$ cat src/rtl/alu_io_pkg.sv
// Shared types and key-code layout for the calculator I/O path (keypad in, display out).
// The keypad code is {row[1:0], col[1:0]}, so a key's code equals row*4 + col.
package alu_io_pkg;

    typedef enum logic [1:0] {
        SCAN     = 2'd0,
        DEBOUNCE = 2'd1,
        HELD     = 2'd2
    } kp_state_t;

    localparam int KP_ROWS     = 4;
    localparam int KP_COLS     = 4;
    localparam int KEY_W       = 4;
    localparam int KEY_COL_LSB = 0;
    localparam int KEY_COL_W   = 2;
    localparam int KEY_ROW_LSB = 2;
    localparam int KEY_ROW_W   = 2;

    // Index of the lowest-numbered active-low column; 0 when none is low.
    function automatic logic [KEY_COL_W-1:0] lowest_low_col(input logic [KP_COLS-1:0] col);
        logic [KEY_COL_W-1:0] idx;
        idx = '0;
        for (int i = KP_COLS - 1; i >= 0; i--) begin
            if (!col[i]) idx = KEY_COL_W'(i);
        end
        return idx;
    endfunction

    function automatic logic [KEY_W-1:0] pack_key(input logic [KEY_ROW_W-1:0] row,
                                                  input logic [KEY_COL_W-1:0] col);
        logic [KEY_W-1:0] code;
        code = '0;
        code[KEY_ROW_LSB +: KEY_ROW_W] = row;
        code[KEY_COL_LSB +: KEY_COL_W] = col;
        return code;
    endfunction

endpackage

$ cat src/rtl/keypad_scanner_tick_gen.sv
// Row-dwell timebase: a one-mclk tick every SCAN_DIV cycles.
// The counter runs 0..SCAN_DIV-1 and the tick coincides with the terminal count.
module scan_tick_gen #(
    parameter int SCAN_DIV = 50000
) (
    input  logic mclk,
    input  logic rst_n,
    output logic tick
);

    localparam int              CNT_W   = (SCAN_DIV > 2) ? $clog2(SCAN_DIV) : 1;
    localparam logic [CNT_W-1:0] CNT_MAX = CNT_W'(SCAN_DIV - 1);

    logic [CNT_W-1:0] cnt;

    always_ff @(posedge mclk or negedge rst_n) begin
        if (!rst_n) begin
            cnt <= '0;
        end else if (cnt == CNT_MAX) begin
            cnt <= '0;
        end else begin
            cnt <= cnt + CNT_W'(1);
        end
    end

    assign tick = (cnt == CNT_MAX);

endmodule

$ cat src/rtl/keypad_scanner.sv
// 4x4 matrix keypad scanner: rotates one low row, debounces press and release of the
// latched key, and hands one code per press to the consumer over valid/ready.
module keypad_scanner
    import alu_io_pkg::*;
#(
    parameter int SCAN_DIV       = 50000,
    parameter int DEBOUNCE_TICKS = 4
) (
    input  logic                mclk,
    input  logic                rst_n,
    input  logic [KP_COLS-1:0]  col_n,
    output logic [KP_ROWS-1:0]  row_n,
    output logic [KEY_W-1:0]    key_code,
    output logic                key_valid,
    input  logic                key_ready,
    output logic                key_overrun,
    input  logic                ovr_clr
);

    localparam int              DB_W    = (DEBOUNCE_TICKS > 1) ? $clog2(DEBOUNCE_TICKS + 1) : 1;
    localparam logic [DB_W-1:0] DB_LAST = DB_W'(DEBOUNCE_TICKS - 1);

    logic                 tick;
    logic [KP_COLS-1:0]   col_p0;
    logic [KP_COLS-1:0]   col_s;

    kp_state_t            state, state_nxt;
    logic [KEY_ROW_W-1:0] row_idx, row_idx_nxt;
    logic [KEY_COL_W-1:0] lat_col, lat_col_nxt;
    logic [DB_W-1:0]      db_cnt, db_cnt_nxt;
    logic                 emit;
    logic                 accept;

    scan_tick_gen #(
        .SCAN_DIV (SCAN_DIV)
    ) u_tick (
        .mclk  (mclk),
        .rst_n (rst_n),
        .tick  (tick)
    );

    // Column synchronizer (col_n is asynchronous to mclk)
    always_ff @(posedge mclk or negedge rst_n) begin
        if (!rst_n) begin
            col_p0 <= '1;
            col_s  <= '1;
        end else begin
            col_p0 <= col_n;
            col_s  <= col_p0;
        end
    end

    // Next-state logic: everything advances only on a scan tick. The row stays frozen
    // while a key is latched, so row_idx doubles as the latched row.
    always_comb begin
        state_nxt   = state;
        row_idx_nxt = row_idx;
        lat_col_nxt = lat_col;
        db_cnt_nxt  = db_cnt;
        emit        = 1'b0;
        if (tick) begin
            case (state)
                SCAN: begin
                    if (col_s != '1) begin
                        lat_col_nxt = lowest_low_col(col_s);
                        db_cnt_nxt  = '0;
                        state_nxt   = DEBOUNCE;
                    end else begin
                        row_idx_nxt = row_idx + KEY_ROW_W'(1);
                    end
                end
                DEBOUNCE: begin
                    if (!col_s[lat_col]) begin
                        if (db_cnt == DB_LAST) begin
                            db_cnt_nxt = '0;
                            state_nxt  = HELD;
                            emit       = 1'b1;
                        end else begin
                            db_cnt_nxt = db_cnt + DB_W'(1);
                        end
                    end else begin
                        db_cnt_nxt  = '0;
                        state_nxt   = SCAN;
                        row_idx_nxt = row_idx + KEY_ROW_W'(1);
                    end
                end
                HELD: begin
                    if (col_s[lat_col]) begin
                        if (db_cnt == DB_LAST) begin
                            db_cnt_nxt  = '0;
                            state_nxt   = SCAN;
                            row_idx_nxt = row_idx + KEY_ROW_W'(1);
                        end else begin
                            db_cnt_nxt = db_cnt + DB_W'(1);
                        end
                    end else begin
                        db_cnt_nxt = '0;
                    end
                end
                default: begin
                    db_cnt_nxt = '0;
                    state_nxt  = SCAN;
                end
            endcase
        end
    end

    always_ff @(posedge mclk or negedge rst_n) begin
        if (!rst_n) begin
            state   <= SCAN;
            row_idx <= '0;
            row_n   <= 4'b1110;
            lat_col <= '0;
            db_cnt  <= '0;
        end else begin
            state   <= state_nxt;
            row_idx <= row_idx_nxt;
            row_n   <= ~(KP_ROWS'(1) << row_idx_nxt);
            lat_col <= lat_col_nxt;
            db_cnt  <= db_cnt_nxt;
        end
    end

    // A new key may land when the slot is empty or is being drained this same cycle.
    assign accept = !key_valid || key_ready;

    always_ff @(posedge mclk or negedge rst_n) begin
        if (!rst_n) begin
            key_code    <= '0;
            key_valid   <= 1'b0;
            key_overrun <= 1'b0;
        end else begin
            if (emit && accept) begin
                key_code  <= pack_key(row_idx, lat_col);
                key_valid <= 1'b1;
            end else if (key_valid && key_ready) begin
                key_valid <= 1'b0;
            end
            if (emit && !accept) begin
                key_overrun <= 1'b1;
            end else if (ovr_clr) begin
                key_overrun <= 1'b0;
            end
        end
    end

endmodule

$ cat config.mk
export PLATFORM = asap7
export DESIGN_NAME = keypad_scanner
export DESIGN_NICKNAME = d
export VERILOG_FILES = /design/src/rtl/alu_io_pkg.sv /design/src/rtl/keypad_scanner_tick_gen.sv /design/src/rtl/keypad_scanner.sv
export SDC_FILE = /design/constraint.sdc
export NUM_CORES = 1
export LEC_CHECK = 0
export BUFFER_PORTS_ARGS = -buffer_cell BUFx2_ASAP7_75t_R
export CORE_ASPECT_RATIO = 1.25
export CORE_UTILIZATION = 60
export CORNER = BC
export CTS_BUF_LIST = BUFx8_ASAP7_75t_R
export DETAILED_ROUTE_END_ITERATION = 8
export PLACE_DENSITY = 0.82
export SLEW_MARGIN = 25
export SYNTH_ARGS = -nofsm -noshare
export SYNTH_HDL_FRONTEND = slang
export SYNTH_SLANG_ARGS = --single-unit
$ cat constraint.sdc
# times in ps, capacitances in fF
create_clock -name mclk -period 372 [get_ports mclk]
set_input_delay 37.2 -clock mclk [delete_from_list [all_inputs] [get_ports mclk]]
set_output_delay 37.2 -clock mclk [all_outputs]
set_load 2 [all_outputs]
Word level (Yosys, flattened, before mapping)
Cells that the tools add are included.
{"block": "word_totals", "inputBits": 8, "reg_bits": 43, "output_inout_bits": 10}
{"block": "op_classes", "n_eq_ne": 9, "add_sub_neg": 3, "muxes": 32, "n_reduce_logical": 12, "n_bitwise": 1, "shifts": 1, "n_lt_le_gt_ge": 1}
{"cell": "2-bit 2-to-1 mux", "n": 14}
{"cell": "16-bit by 1-bit adder with 16-bit output, second input constant", "n": 1}
{"cell": "16-bit equality test, second input constant", "n": 1}
{"cell": "16-bit 2-to-1 mux", "n": 1}
{"cell": "3-bit 2-to-1 mux", "n": 4}
{"cell": "2-bit one-hot mux with 3 select lines", "n": 2}
{"cell": "1-bit 2-to-1 mux", "n": 9}
{"cell": "3-bit one-hot mux with 3 select lines", "n": 1}
{"cell": "2-bit != test, second input constant", "n": 3}
{"cell": "5-bit AND reduction", "n": 1}
{"cell": "4-bit != test, second input constant", "n": 1}
{"cell": "4-bit inverter", "n": 1}
{"cell": "2-bit nonzero test", "n": 2}
{"cell": "1-bit by 2-bit left shift with 4-bit output, first input constant", "n": 1}
{"cell": "3-bit by 1-bit adder with 3-bit output, second input constant", "n": 1}
{"cell": "3-bit by 2-bit equality test with 1-bit output, second input constant", "n": 1}
{"cell": "1-bit logical AND", "n": 3}
{"cell": "2-bit by 3-bit < comparator with 1-bit output, second input constant", "n": 1}
{"cell": "3-bit != test, second input constant", "n": 1}
{"cell": "3-bit AND reduction", "n": 1}
{"cell": "2-bit by 1-bit adder with 2-bit output, second input constant", "n": 1}
{"cell": "1-bit binary-select mux with 2-bit select", "n": 1}
{"cell": "2-bit by 1-bit equality test with 1-bit output, second input constant", "n": 1}
{"cell": "2-bit equality test, second input constant", "n": 1}
{"cell": "4 further kinds", "n": 5}

Depth between registers and ports, before layout
Gate-level depths: netlist of run 1.
{"block": "depth", "depth_word": 7, "ltp_mapped": 9}

Cells and area by module
A second synthesis of run 1 with hierarchy kept.
{"block": "unflattened", "hier_cells": 203, "hier_area_um2": 31.187}
{"module": "keypad_scanner", "cells_per_inst": 136, "area_per_inst_um2": 20.135, "n_inst": 1}
{"module": "scan_tick_gen", "cells_per_inst": 67, "area_per_inst_um2": 11.052, "n_inst": 1}

Worst setup path before layout of run 1
Ideal clock, no wire load.
{"block": "synth_path", "kind": "register to register", "startpoint": "register u_tick.cnt[0]", "endpoint": "register u_tick.cnt[15]", "arrival_time_ps": 248.3, "path_buffers": 1, "setup_slack_ps": 109.0, "setup_ps": 14.7, "stages_incl_launch_ff": 8, "path_cell_list": "DFFASRHQNx1 OR4x1 BUFx3 OR5x1 OR4x1 OR4x1 XOR2x2 AND2x2"}
{"block": "synth_between", "elab_chain_cells": 2}
{"item": "start: declaration", "line": "keypad_scanner_tick_gen.sv:14", "source": "logic [CNT_W-1:0] cnt;"}
{"item": "start signal: assignment", "line": "keypad_scanner_tick_gen.sv:22", "source": "cnt <= cnt + CNT_W'(1);"}
{"item": "16-bit by 1-bit adder with 16-bit output or 16-bit equality test (tied branches)", "line": "keypad_scanner_tick_gen.sv:22, keypad_scanner_tick_gen.sv:19"}
{"item": "16-bit 2-to-1 mux (*)", "line": "keypad_scanner_tick_gen.sv:19", "source": "end else if (cnt == CNT_MAX) begin"}
Every way passes the cells marked *; elsewhere a longest branch is shown, timed or not.
A chain may end at the register's enable or synchronous reset.

Worst setup path in the final report of run 1
Ends and elaborated chain as after synthesis.

==> impl_metrics.yaml, run 1 <==
route:
  dr_wl_m4_microns: 32
  initialDrtViolationCount: 25
  m2Wirelength_microns: 136
  wl_m3_microns: 231
  dr.pass1.iters: 3
  detail_route.wl_per_cell_microns: 1.34
  wirelength_microns: 410
  vias: 1737
  ant_nets: 0
  post-route-drc-count: 0
  vias_per_cell: 5.66
grt:
  grt_overflow_total: 0
  grt_max_degree: 44
  grt_usage_pct: 7.00
  grt_pass1_vias: 1723
  grt_first_pass_wirelength_microns: 721
sta:
  slew_viol_final: 0
  rsz0062_at_grt: "no"
  finalCritPeriodShare_pct: 74.4
  hold_violations: 0
  slew_headroom_pct: 53.0
  fin_tns_setup_ps: 0
  worst_clock_skew_ps: 3.17
  worst_slack_ps: 95.3
  worst_pin_slew_ps: 150
  period_needed_ps: 277
  fmax_mhz: 3610
  setup_viol_count_final: 0
place:
  dpl.hpwl_microns: 313
  gp_congestion: 0.519
  place_ws_ps: 97.3
  port-buffer-count: 17
cells_and_area:
  diodes: 0
  synthToLayoutAreaGrowth_pct: 20.4
  nets: 258
  final_cell_mix: "43 x DFFASRHQNx1, 43 x TIEHIx1, 28 x INVx1"
  drive_gt1_share_pct: 27.1
  fillers: 243
status:
  status: "complete, no violations"
critical_path:
  arrival_ps: 301
  cp.required_ps: 396
  endpoint_kind: "flip-flop"
  critPathKind: "flip-flop to flip-flop"
  crit_fanout: 8
  startpoint_type: "flip-flop"
cts:
  cts.clk_slew.worst_paths_ps: 15
  tritoncts: "done"
  cts_buffers: 5
  htreeDepth: 2
  worstSkewPairLatency_ps: 38
  cts_root_buffer: "BUFx8"
  post-cts-setup-buffer-count: 0
  clock_tree.buffer_depth: 2
  cts.sinks: 43
  cts_hold_buf: 4
  post_cts_resized: 0
die:
  coreArea_sq_um: 46.9
  dieHeight_microns: 9.80
  rows: 28
  dieArea_sq_um: 80.8
  initial_utilization_pct: 62.2
  die_x_microns: 8.24
  ios: 18
flow_run:
  max_cap_viol_count: 0
min_path:
  hold_class: "input pin to flip-flop"
yosys:
  ys_ff_latch: 43
  syn_avg_cell_area_sq_um: 0.157
  seq_area_frac_synth_pct: 55.8
  synthesis.instances: 186
  synth.distinct_cells: 25
  yosys_warnings: 1
  syn_area_sq_um: 29.2
pwr:
  power.internal_uw: 189
  switching_share_pct: 29.6
  p_seq_share_pct: 43.9
  p_clk_share_pct: 50.2
  p_per_area_mw_per_mm2: 7660
  combPwrFrac_pct: 5.9
  switchingPower_uw: 79.8
  p_leak_uw: 0.0161
  ir_worst_vdd_mv: 3.23
[path summary, 6_finish.rpt]
check                                        start                  endpoint  cells after the start  slack, ps
max                        u_tick.cnt[0]$_DFF_PN0_  u_tick.cnt[15]$_DFF_PN0_                      6         95
max reg2reg                u_tick.cnt[0]$_DFF_PN0_  u_tick.cnt[15]$_DFF_PN0_                      6         95
min                                       col_n[3]       col_p0[3]$_DFF_PN1_                      2          9
min reg2reg                    col_p0[0]$_DFF_PN1_        col_s[0]$_DFF_PN1_                      1         32
min in group asynchronous                    rst_n     db_cnt[2]$_DFFE_PN0P_                      1         24
max in group asynchronous                    rst_n        row_n[2]$_DFF_PN1_                      1        282
[cells in the mapped netlist]
| cell | count | area (sq um) |
|---|---|---|
| NAND2x1 | 16 | 1.40 |
| OAI21x1 | 6 | 0.700 |
| AND3x1 | 6 | 0.525 |
| AND2x2 | 9 | 0.787 |
| BUFx2 | 5 | 0.365 |
| BUFx3 | 1 | 0.0875 |
| OR5x1 | 3 | 0.350 |
| XOR2x2 | 7 | 1.12 |
| OR3x1 | 7 | 0.612 |
| AO21x1 | 9 | 0.787 |
| NOR2x1 | 6 | 0.525 |
| OR2x2 | 9 | 0.787 |
| OA21x2 | 9 | 0.919 |
| AOI21x1 | 2 | 0.233 |
| OA211x2 | 2 | 0.233 |
| AOI221x1 | 1 | 0.204 |
| AO22x1 | 3 | 0.394 |
| OR4x1 | 6 | 0.612 |
| DFFASRHQNx1 | 43 | 16.3 |
| OA22x2 | 1 | 0.146 |
| INVx1 | 28 | 1.22 |
| XNOR2x2 | 2 | 0.321 |
| AND4x1 | 2 | 0.204 |
| TIEHIx1 | 1 | 0.0437 |
| NOR3x1 | 2 | 0.321 |
[power by group through the flow]
stage / clock network, uW / logic [uW] / registers [uW]
detailed placement: 0 / 14.8 / 121
finish: 135 / 15.9 / 118
global placement: 0 / 14.7 / 121
floorplan: 0 / 8.78 / 121
CTS: 136 / 15.7 / 118
global route: 141 / 17.0 / 118
[cell families after synthesis]
logic type / Yosys count / share of synthesized area [%]
AO/OA/AOI/OAI: 33 / 12.4
flip-flops: 43 / 55.8
XOR/XNOR: 9 / 4.94
other: 1 / 0.150
buffers and inverters: 34 / 5.74
AND/OR/NAND/NOR: 66 / 21.0
[metal layers]
| layer | up-vias | part of all wire (%) | global-route usage, % |
|---|---|---|---|
| M7 | - | 0 | 0 |
| M5 | 0 | 2.4 | 2.31 |
| M6 | 0 | 0 | 0 |
| M4 | 14 | 7.8 | 2.80 |
| M2 | 956 | 33 | 13.7 |
| M3 | 79 | 56 | 15.3 |
| M1 | 688 | - | - |
[critical path, stage by stage (launching register included)]
cell and delay, ps:
DFFASRHQNx1 55, OR4x1 49, OR5x1 48, OR4x1 39
OR4x1 32, XOR2x2 26, AND2x2 14
[sequential cells by signal, indices dropped and copies added, names as in the netlist]
name and count:
lat_col 2, col_s 4, key_code 4, db_cnt 3, u_tick.cnt 16, state 2
key_valid 1, row_n 4, col_p0 4, row_idx 2, key_overrun 1
[through the flow]
stage / power [uW] / std cells / hold WS (ps) / area, sq um / utilization (%)
floorplan: 130 / 228 / 11.4 / 31.0 / -
global placement: 136 / 295 / 31.0 / 33.5 / 71.3
detailed placement: 136 / 295 / 31.1 / 33.5 / 71.3
CTS: 270 / 307 / 9.43 / 35.2 / 74.9
global route: 276 / 307 / 8.07 / 35.2 / 74.9
finish: 269 / 307 / 8.78 / 35.2 / 74.9
[area by class of cell]
type	count	area, sq um	area share [%]
Clock buffer	5	0.875	2.49
Clock inverter	3	0.525	1.49
Inverter	28	1.22	3.48
Multi-Input combinational cell	108	11.2	31.8
Sequential cell	43	16.3	46.4
Tap cell	56	1.63	4.65
Tie cell	43	1.88	5.35
Timing Repair Buffer	21	1.53	4.36
Power figures use the tool's default switching activity.
==> run 2: changes to the inputs <==
--- a/config.mk
+++ b/config.mk
@@ -5,13 +5,14 @@
 export SDC_FILE = /design/constraint.sdc
 export NUM_CORES = 1
 export LEC_CHECK = 0
+export ABC_AREA = 1
 export BUFFER_PORTS_ARGS = -buffer_cell BUFx2_ASAP7_75t_R
 export CORE_ASPECT_RATIO = 1.25
 export CORE_UTILIZATION = 60
 export CORNER = BC
 export CTS_BUF_LIST = BUFx8_ASAP7_75t_R
 export DETAILED_ROUTE_END_ITERATION = 8
-export PLACE_DENSITY = 0.82
+export PLACE_DENSITY = 0.81
 export SLEW_MARGIN = 25
 export SYNTH_ARGS = -nofsm -noshare
 export SYNTH_HDL_FRONTEND = slang
==> constraint.sdc (replaced) <==
# times in ps, capacitances in fF
create_clock -name mclk -period 280 [get_ports mclk]
set_input_delay 28 -clock mclk [delete_from_list [all_inputs] [get_ports mclk]]
set_output_delay 28 -clock mclk [all_outputs]
set_load 2 [all_outputs]
==> impl_metrics.yaml, run 2 <==
status:
  status: "complete, no violations"
route:
  dr.pass1.iters: 3
  initialDrtViolationCount: 25
  ant_nets: 0
  post-route-drc-count: 0
  wirelength_microns: 505
  vias_per_cell: 5.57
  detail_route.wl_per_cell_microns: 1.33
  vias: 2123
yosys:
  seq_area_frac_synth_pct: 44.8
  ys_ff_latch: 43
  synth.distinct_cells: 27
  synthesis.instances: 248
  yosys.area.top_type: "DFFASRHQNx1"
  synth_ff_type: "DFFASRHQNx1"
  yosys_warnings: 1
  yosysMostFrequentCell: "INVx1"
  synth_top_area_share_pct: 44.8
  syn_area_sq_um: 36.4
  syn_avg_cell_area_sq_um: 0.147
  ys_async_sr_fraction_pct: 100
  netlist_top_cells_count: "44 x INVx1, 43 x DFFASRHQNx1, 30 x NOR2x1, 25 x NAND2x1, 16 x AOI21x1"
  synth.area.top_cells: "DFFASRHQNx1 45%, NOR2x1 7.2%, NAND2x1 6.0%"
die:
  dieHeight_microns: 10.7
  dieArea_sq_um: 96.0
  ios: 18
  coreArea_sq_um: 57.9
  initial_utilization_pct: 62.9
  die_x_microns: 8.97
  rows: 31
cts:
  tritoncts: "done"
  cts_root_buffer: "BUFx8"
  worstSkewPairLatency_ps: 37
  htreeDepth: 2
  post_cts_resized: 0
  clock_tree.buffer_depth: 2
  cts_buffers: 5
  cts.sinks: 43
  cts.clk_slew.worst_paths_ps: 13
cells_and_area:
  final_cell_mix: "44 x INVx1, 43 x DFFASRHQNx1, 43 x TIEHIx1"
  synthToLayoutAreaGrowth_pct: 16.9
  largest-register: "u_tick.cnt"
  largest_reg_flops: 16
  fillers: 299
  diodes: 0
  drive_gt1_share_pct: 24.1
  design_area_sq_um: 42.5
  layout.cells.most_common: "INVx1"
  nets: 326
critical_path:
  crit_chain: "INVx6 -> NOR2x2 -> NOR2x2 -> INVx1 -> AOI21x1 -> AOI21x1 -> NAND2x1 -> OAI21x1 -> NAND3x1"
  cp.required_ps: 303
  startpoint_type: "flip-flop"
  arrival_ps: 247
  critPathKind: "flip-flop to flip-flop"
  timing.critical_path.buf_inv: 2
  cp_top_family: "flip-flops"
  endpoint_kind: "flip-flop"
  crit_fanout: 6
  crit_slowest_cell: "DFFASRHQNx1"
  slowest_delay_ps: 70
  regToRegSetupSlack_ps: 56
grt:
  grt_pass1_vias: 2139
  grt_overflow_total: 0
  busiest_layer: "M3"
  grt_util_m2_pct: 13.8
  grt_first_pass_wirelength_microns: 901
  use_m4_pct: 1.93
  grt_max_degree: 35
  grt_usage_pct: 7.36
  use_m3_pct: 17.7
sta:
  period_needed_ps: 224
  slew_headroom_pct: 61.9
  hold_violations: 0
  rsz0062_at_grt: "no"
  fin_tns_setup_ps: 0
  finalCritPeriodShare_pct: 80.2
  setup_viol_count_final: 0
  worst_clock_skew_ps: 2.32
  worst_pin_slew_ps: 122
  slew_viol_final: 0
  fmax_mhz: 4460
pwr:
  p_per_area_mw_per_mm2: 8030
  finalPower_uw: 342
  ir_worst_vdd_mv: 3.97
  p_leak_uw: 0.0208
place:
  placed_area_sq_um: 41.1
  dpl.hpwl_microns: 419
  port-buffer-count: 17
  gp_congestion: 0.546
flow_run:
  max_cap_viol_count: 0
min_path:
  hold_class: "input pin to flip-flop"
run 2: path summary, 6_finish.rpt:
check                                        from                       to  depth (start not counted)
setup / recovery           lat_col[0]$_DFFE_PN0P_       row_n[0]$_DFF_PN0_                          9
hold / removal                           col_n[2]      col_p0[2]$_DFF_PN1_                          2
setup reg to reg           lat_col[0]$_DFFE_PN0P_       row_n[0]$_DFF_PN0_                          9
hold reg to reg               col_p0[3]$_DFF_PN1_       col_s[3]$_DFF_PN1_                          1
max in group asynchronous                   rst_n    db_cnt[2]$_DFFE_PN0P_                          2
min in group asynchronous                   rst_n  u_tick.cnt[8]$_DFF_PN0_                          1
run 2: metal layers:
layer | share of wire, % | wire length (microns)
M7 | 0 | 0
M6 | 0 | 0
M5 | 2.2 | 11
M4 | 5.9 | 30
M3 | 59 | 298
M2 | 33 | 165
run 2: where the power goes:
part / internal [uW] / total, uW / switching [uW]
Combinational: 5.64 / 21.1 / 15.5
Sequential: 148 / 150 / 2.05
Clock: 86.6 / 170 / 83.7
Total: 241 / 342 / 101
run 2: timing repair:
action                                 in CTS  in global routing
hold buffers                                5                  0
endpoints found under the hold margin       5                  0
setup buffers                               0                  0
run 2: through the flow:
step | std cells | setup WS [ps] | util [%] | hold slack (ps)
after floorplan | 290 | 69.0 | - | 2.21
after global placement | 368 | 61.2 | 71.0 | 29.1
after detailed placement | 368 | 58.1 | 71.0 | 29.1
after CTS | 381 | 55.6 | 73.5 | 1.17
after global routing | 381 | 46.6 | 73.5 | 0.700
final | 381 | 55.5 | 73.5 | 1.76
run 2: cell type report:
class / instances / area [sq um] / area share, %
Clock buffer: 5 / 0.875 / 2.06
Clock inverter: 3 / 0.233 / 0.548
Inverter: 49 / 2.30 / 5.41
Multi-Input combinational cell: 153 / 17.5 / 41.0
Sequential cell: 43 / 16.3 / 38.3
Tap cell: 62 / 1.81 / 4.25
Tie cell: 43 / 1.88 / 4.42
Timing Repair Buffer: 23 / 1.69 / 3.98
run 2: cells by family after synthesis:
family | share of synthesized area (%)
and+or+nand+nor | 31.8
buffers and inverters | 7.13
DFF | 44.8
AOI/OAI and AO/OA | 12.2
other | 0.120
xor gates and xnor gates | 3.97
run 2: worst register-to-register path, stage by stage (launching register included):
cell and delay, ps:
DFFASRHQNx1 70, INVx6 17, NOR2x2 11, NOR2x2 16
INVx1 11, AOI21x1 21, AOI21x1 15, NAND2x1 17
OAI21x1 20, NAND3x1 14
==> run 3: changes to the inputs <==
==> constraint.sdc (replaced) <==
# times in ps, capacitances in fF
create_clock -name mclk -period 220 [get_ports mclk]
set_input_delay 22 -clock mclk [delete_from_list [all_inputs] [get_ports mclk]]
set_output_delay 22 -clock mclk [all_outputs]
set_load 2 [all_outputs]
==> impl_metrics.yaml, run 3 (synthesis gave the netlist of run 2 again) <==
status:
  status: "complete, no violations"
sta:
  rsz0062_at_grt: "no"
  worst_pin_slew_ps: 136
  worst_slack_ps: 8.38
  fmax_mhz: 4730
  setup_viol_count_final: 0
  finalCritPeriodShare_pct: 96.2
  worst_clock_skew_ps: 2.01
  slew_viol_final: 0
  period_needed_ps: 212
  slew_headroom_pct: 57.5
  hold_violations: 0
  fin_tns_setup_ps: 0
cells_and_area:
  layout.cells.most_common: "INVx1"
  drive_gt1_share_pct: 27.9
  synthToLayoutAreaGrowth_pct: 21.5
  final_cell_mix: "45 x INVx1, 43 x DFFASRHQNx1, 43 x TIEHIx1"
  largest-register: "u_tick.cnt"
  largest_reg_flops: 16
  nets: 344
  seqCellArea_sq_um: 16.3
  fillers: 283
  fin_cells: 399
  diodes: 0
  multi_input_area_sq_um: 17.5
pwr:
  p_leak_uw: 0.0229
  p_per_area_mw_per_mm2: 10400
  ir_worst_vdd_mv: 4.00
  finalPower_uw: 460
cts:
  htreeDepth: 2
  cts_root_buffer: "BUFx8"
  cts.sinks: 43
  clock_tree.buffer_depth: 2
  worstSkewPairLatency_ps: 36
  cts_buffers: 5
  post_cts_resized: 0
  cts.clk_slew.worst_paths_ps: 13
  tritoncts: "done"
critical_path:
  cp_top_family: "simple AND/OR/NAND/NOR gates"
  rr_worst_depth: 9
  regToRegSetupSlack_ps: 8
  arrival_ps: 234
  cp_num_cells: 9
  endpoint_kind: "flip-flop"
  crit_slowest_cell: "DFFASRHQNx1"
  crit_chain: "INVx2 -> NOR2x1 -> NAND2x1 -> INVx1 -> NAND3x2 -> NOR2x2 -> NAND2x2 -> OAI21x1 -> NAND3x2"
  critPathKind: "flip-flop to flip-flop"
  cp.required_ps: 242
  crit_fanout: 9
  timing.critical_path.buf_inv: 2
  slowest_delay_ps: 49
  startpoint_type: "flip-flop"
  crit_top_cell: "NAND3x2"
place:
  place_ws_ps: 8.68
  gp_congestion: 0.554
  dp.cells: 381
  port-buffer-count: 17
  dpl.hpwl_microns: 416
min_path:
  hold_class: "input pin to flip-flop"
  hold_depth: 3
route:
  detail_route.wl_per_cell_microns: 1.32
  wirelength_microns: 528
  dr.pass1.iters: 3
  vias_per_cell: 5.56
  post-route-drc-count: 0
  initialDrtViolationCount: 38
  vias: 2219
  ant_nets: 0
flow_run:
  max_cap_viol_count: 0
die:
  die_x_microns: 8.97
  rows: 31
  ios: 18
  coreArea_sq_um: 57.9
  dieArea_sq_um: 96.0
  dieHeight_microns: 10.7
  initial_utilization_pct: 62.9
grt:
  grt_overflow_total: 0
  grt_max_degree: 37
  grt_pass1_vias: 2145
  grt_usage_pct: 7.46
  grt_first_pass_wirelength_microns: 920
-- run 3: worst min-delay path: stages --
cell,delay [ps]
BUFx2,10
BUFx2,12
OAI22x1,6
-- run 3: per-stage QoR --
stage / util (%) / cell area [sq um] / hold WS (ps)
floorplan: - / 38.2 / -3.79
global route: 76.4 / 44.2 / 3.52
finish: 76.4 / 44.2 / 3.42
CTS: 76.3 / 44.1 / 2.81
detailed placement: 73.0 / 42.2 / 23.1
global placement: 73.0 / 42.2 / 23.0
-- run 3: path summary, 6_finish.rpt --
path / startpoint / end
max: u_tick.cnt[13]$_DFF_PN0_ / row_n[1]$_DFF_PN1_
min: ovr_clr / key_overrun$_DFFE_PN0P_
max reg2reg: u_tick.cnt[13]$_DFF_PN0_ / row_n[1]$_DFF_PN1_
min reg2reg: col_p0[2]$_DFF_PN1_ / col_s[2]$_DFF_PN1_
max in group asynchronous: rst_n / row_n[2]$_DFF_PN1_
min in group asynchronous: rst_n / u_tick.cnt[2]$_DFF_PN0_
-- run 3: final cells by class --
type / count / share of cell area, %
sequential: 43 / 36.9
timing repair buffer: 41 / 7.25
clock buffer: 7 / 2.77
tie: 43 / 4.25
tap: 62 / 4.09
inverter: 49 / 5.21
multi-input combinational: 153 / 39.5
clock inverter: 1 / 0.0989
-- run 3: metal layers --
metal | GRT usage, % | routed length [microns] | vias up
M6 | 0 | 0 | 0
M1 | - | - | 893
M7 | 0 | 0 | -
M3 | 17.3 | 302 | 76
M5 | 2.13 | 15 | 0
M2 | 14.6 | 174 | 1238
M4 | 1.85 | 36 | 12
-- run 3: repair_timing --
item	4_1_cts	5_1_grt
endpoints found under the setup margin	0	1
setup buffers	0	1
hold buffers	9	0
endpoints found under the hold margin	5	0
-- run 3: where the power goes --
part | total, uW | leakage (uW) | switching (uW) | internal (uW)
logic | 30.7 | 0.0172 | 21.5 | 9.25
clock network | 238 | 0.00108 | 93.6 | 145
registers | 191 | 0.00463 | 1.75 | 189
total | 460 | 0.0229 | 117 | 343
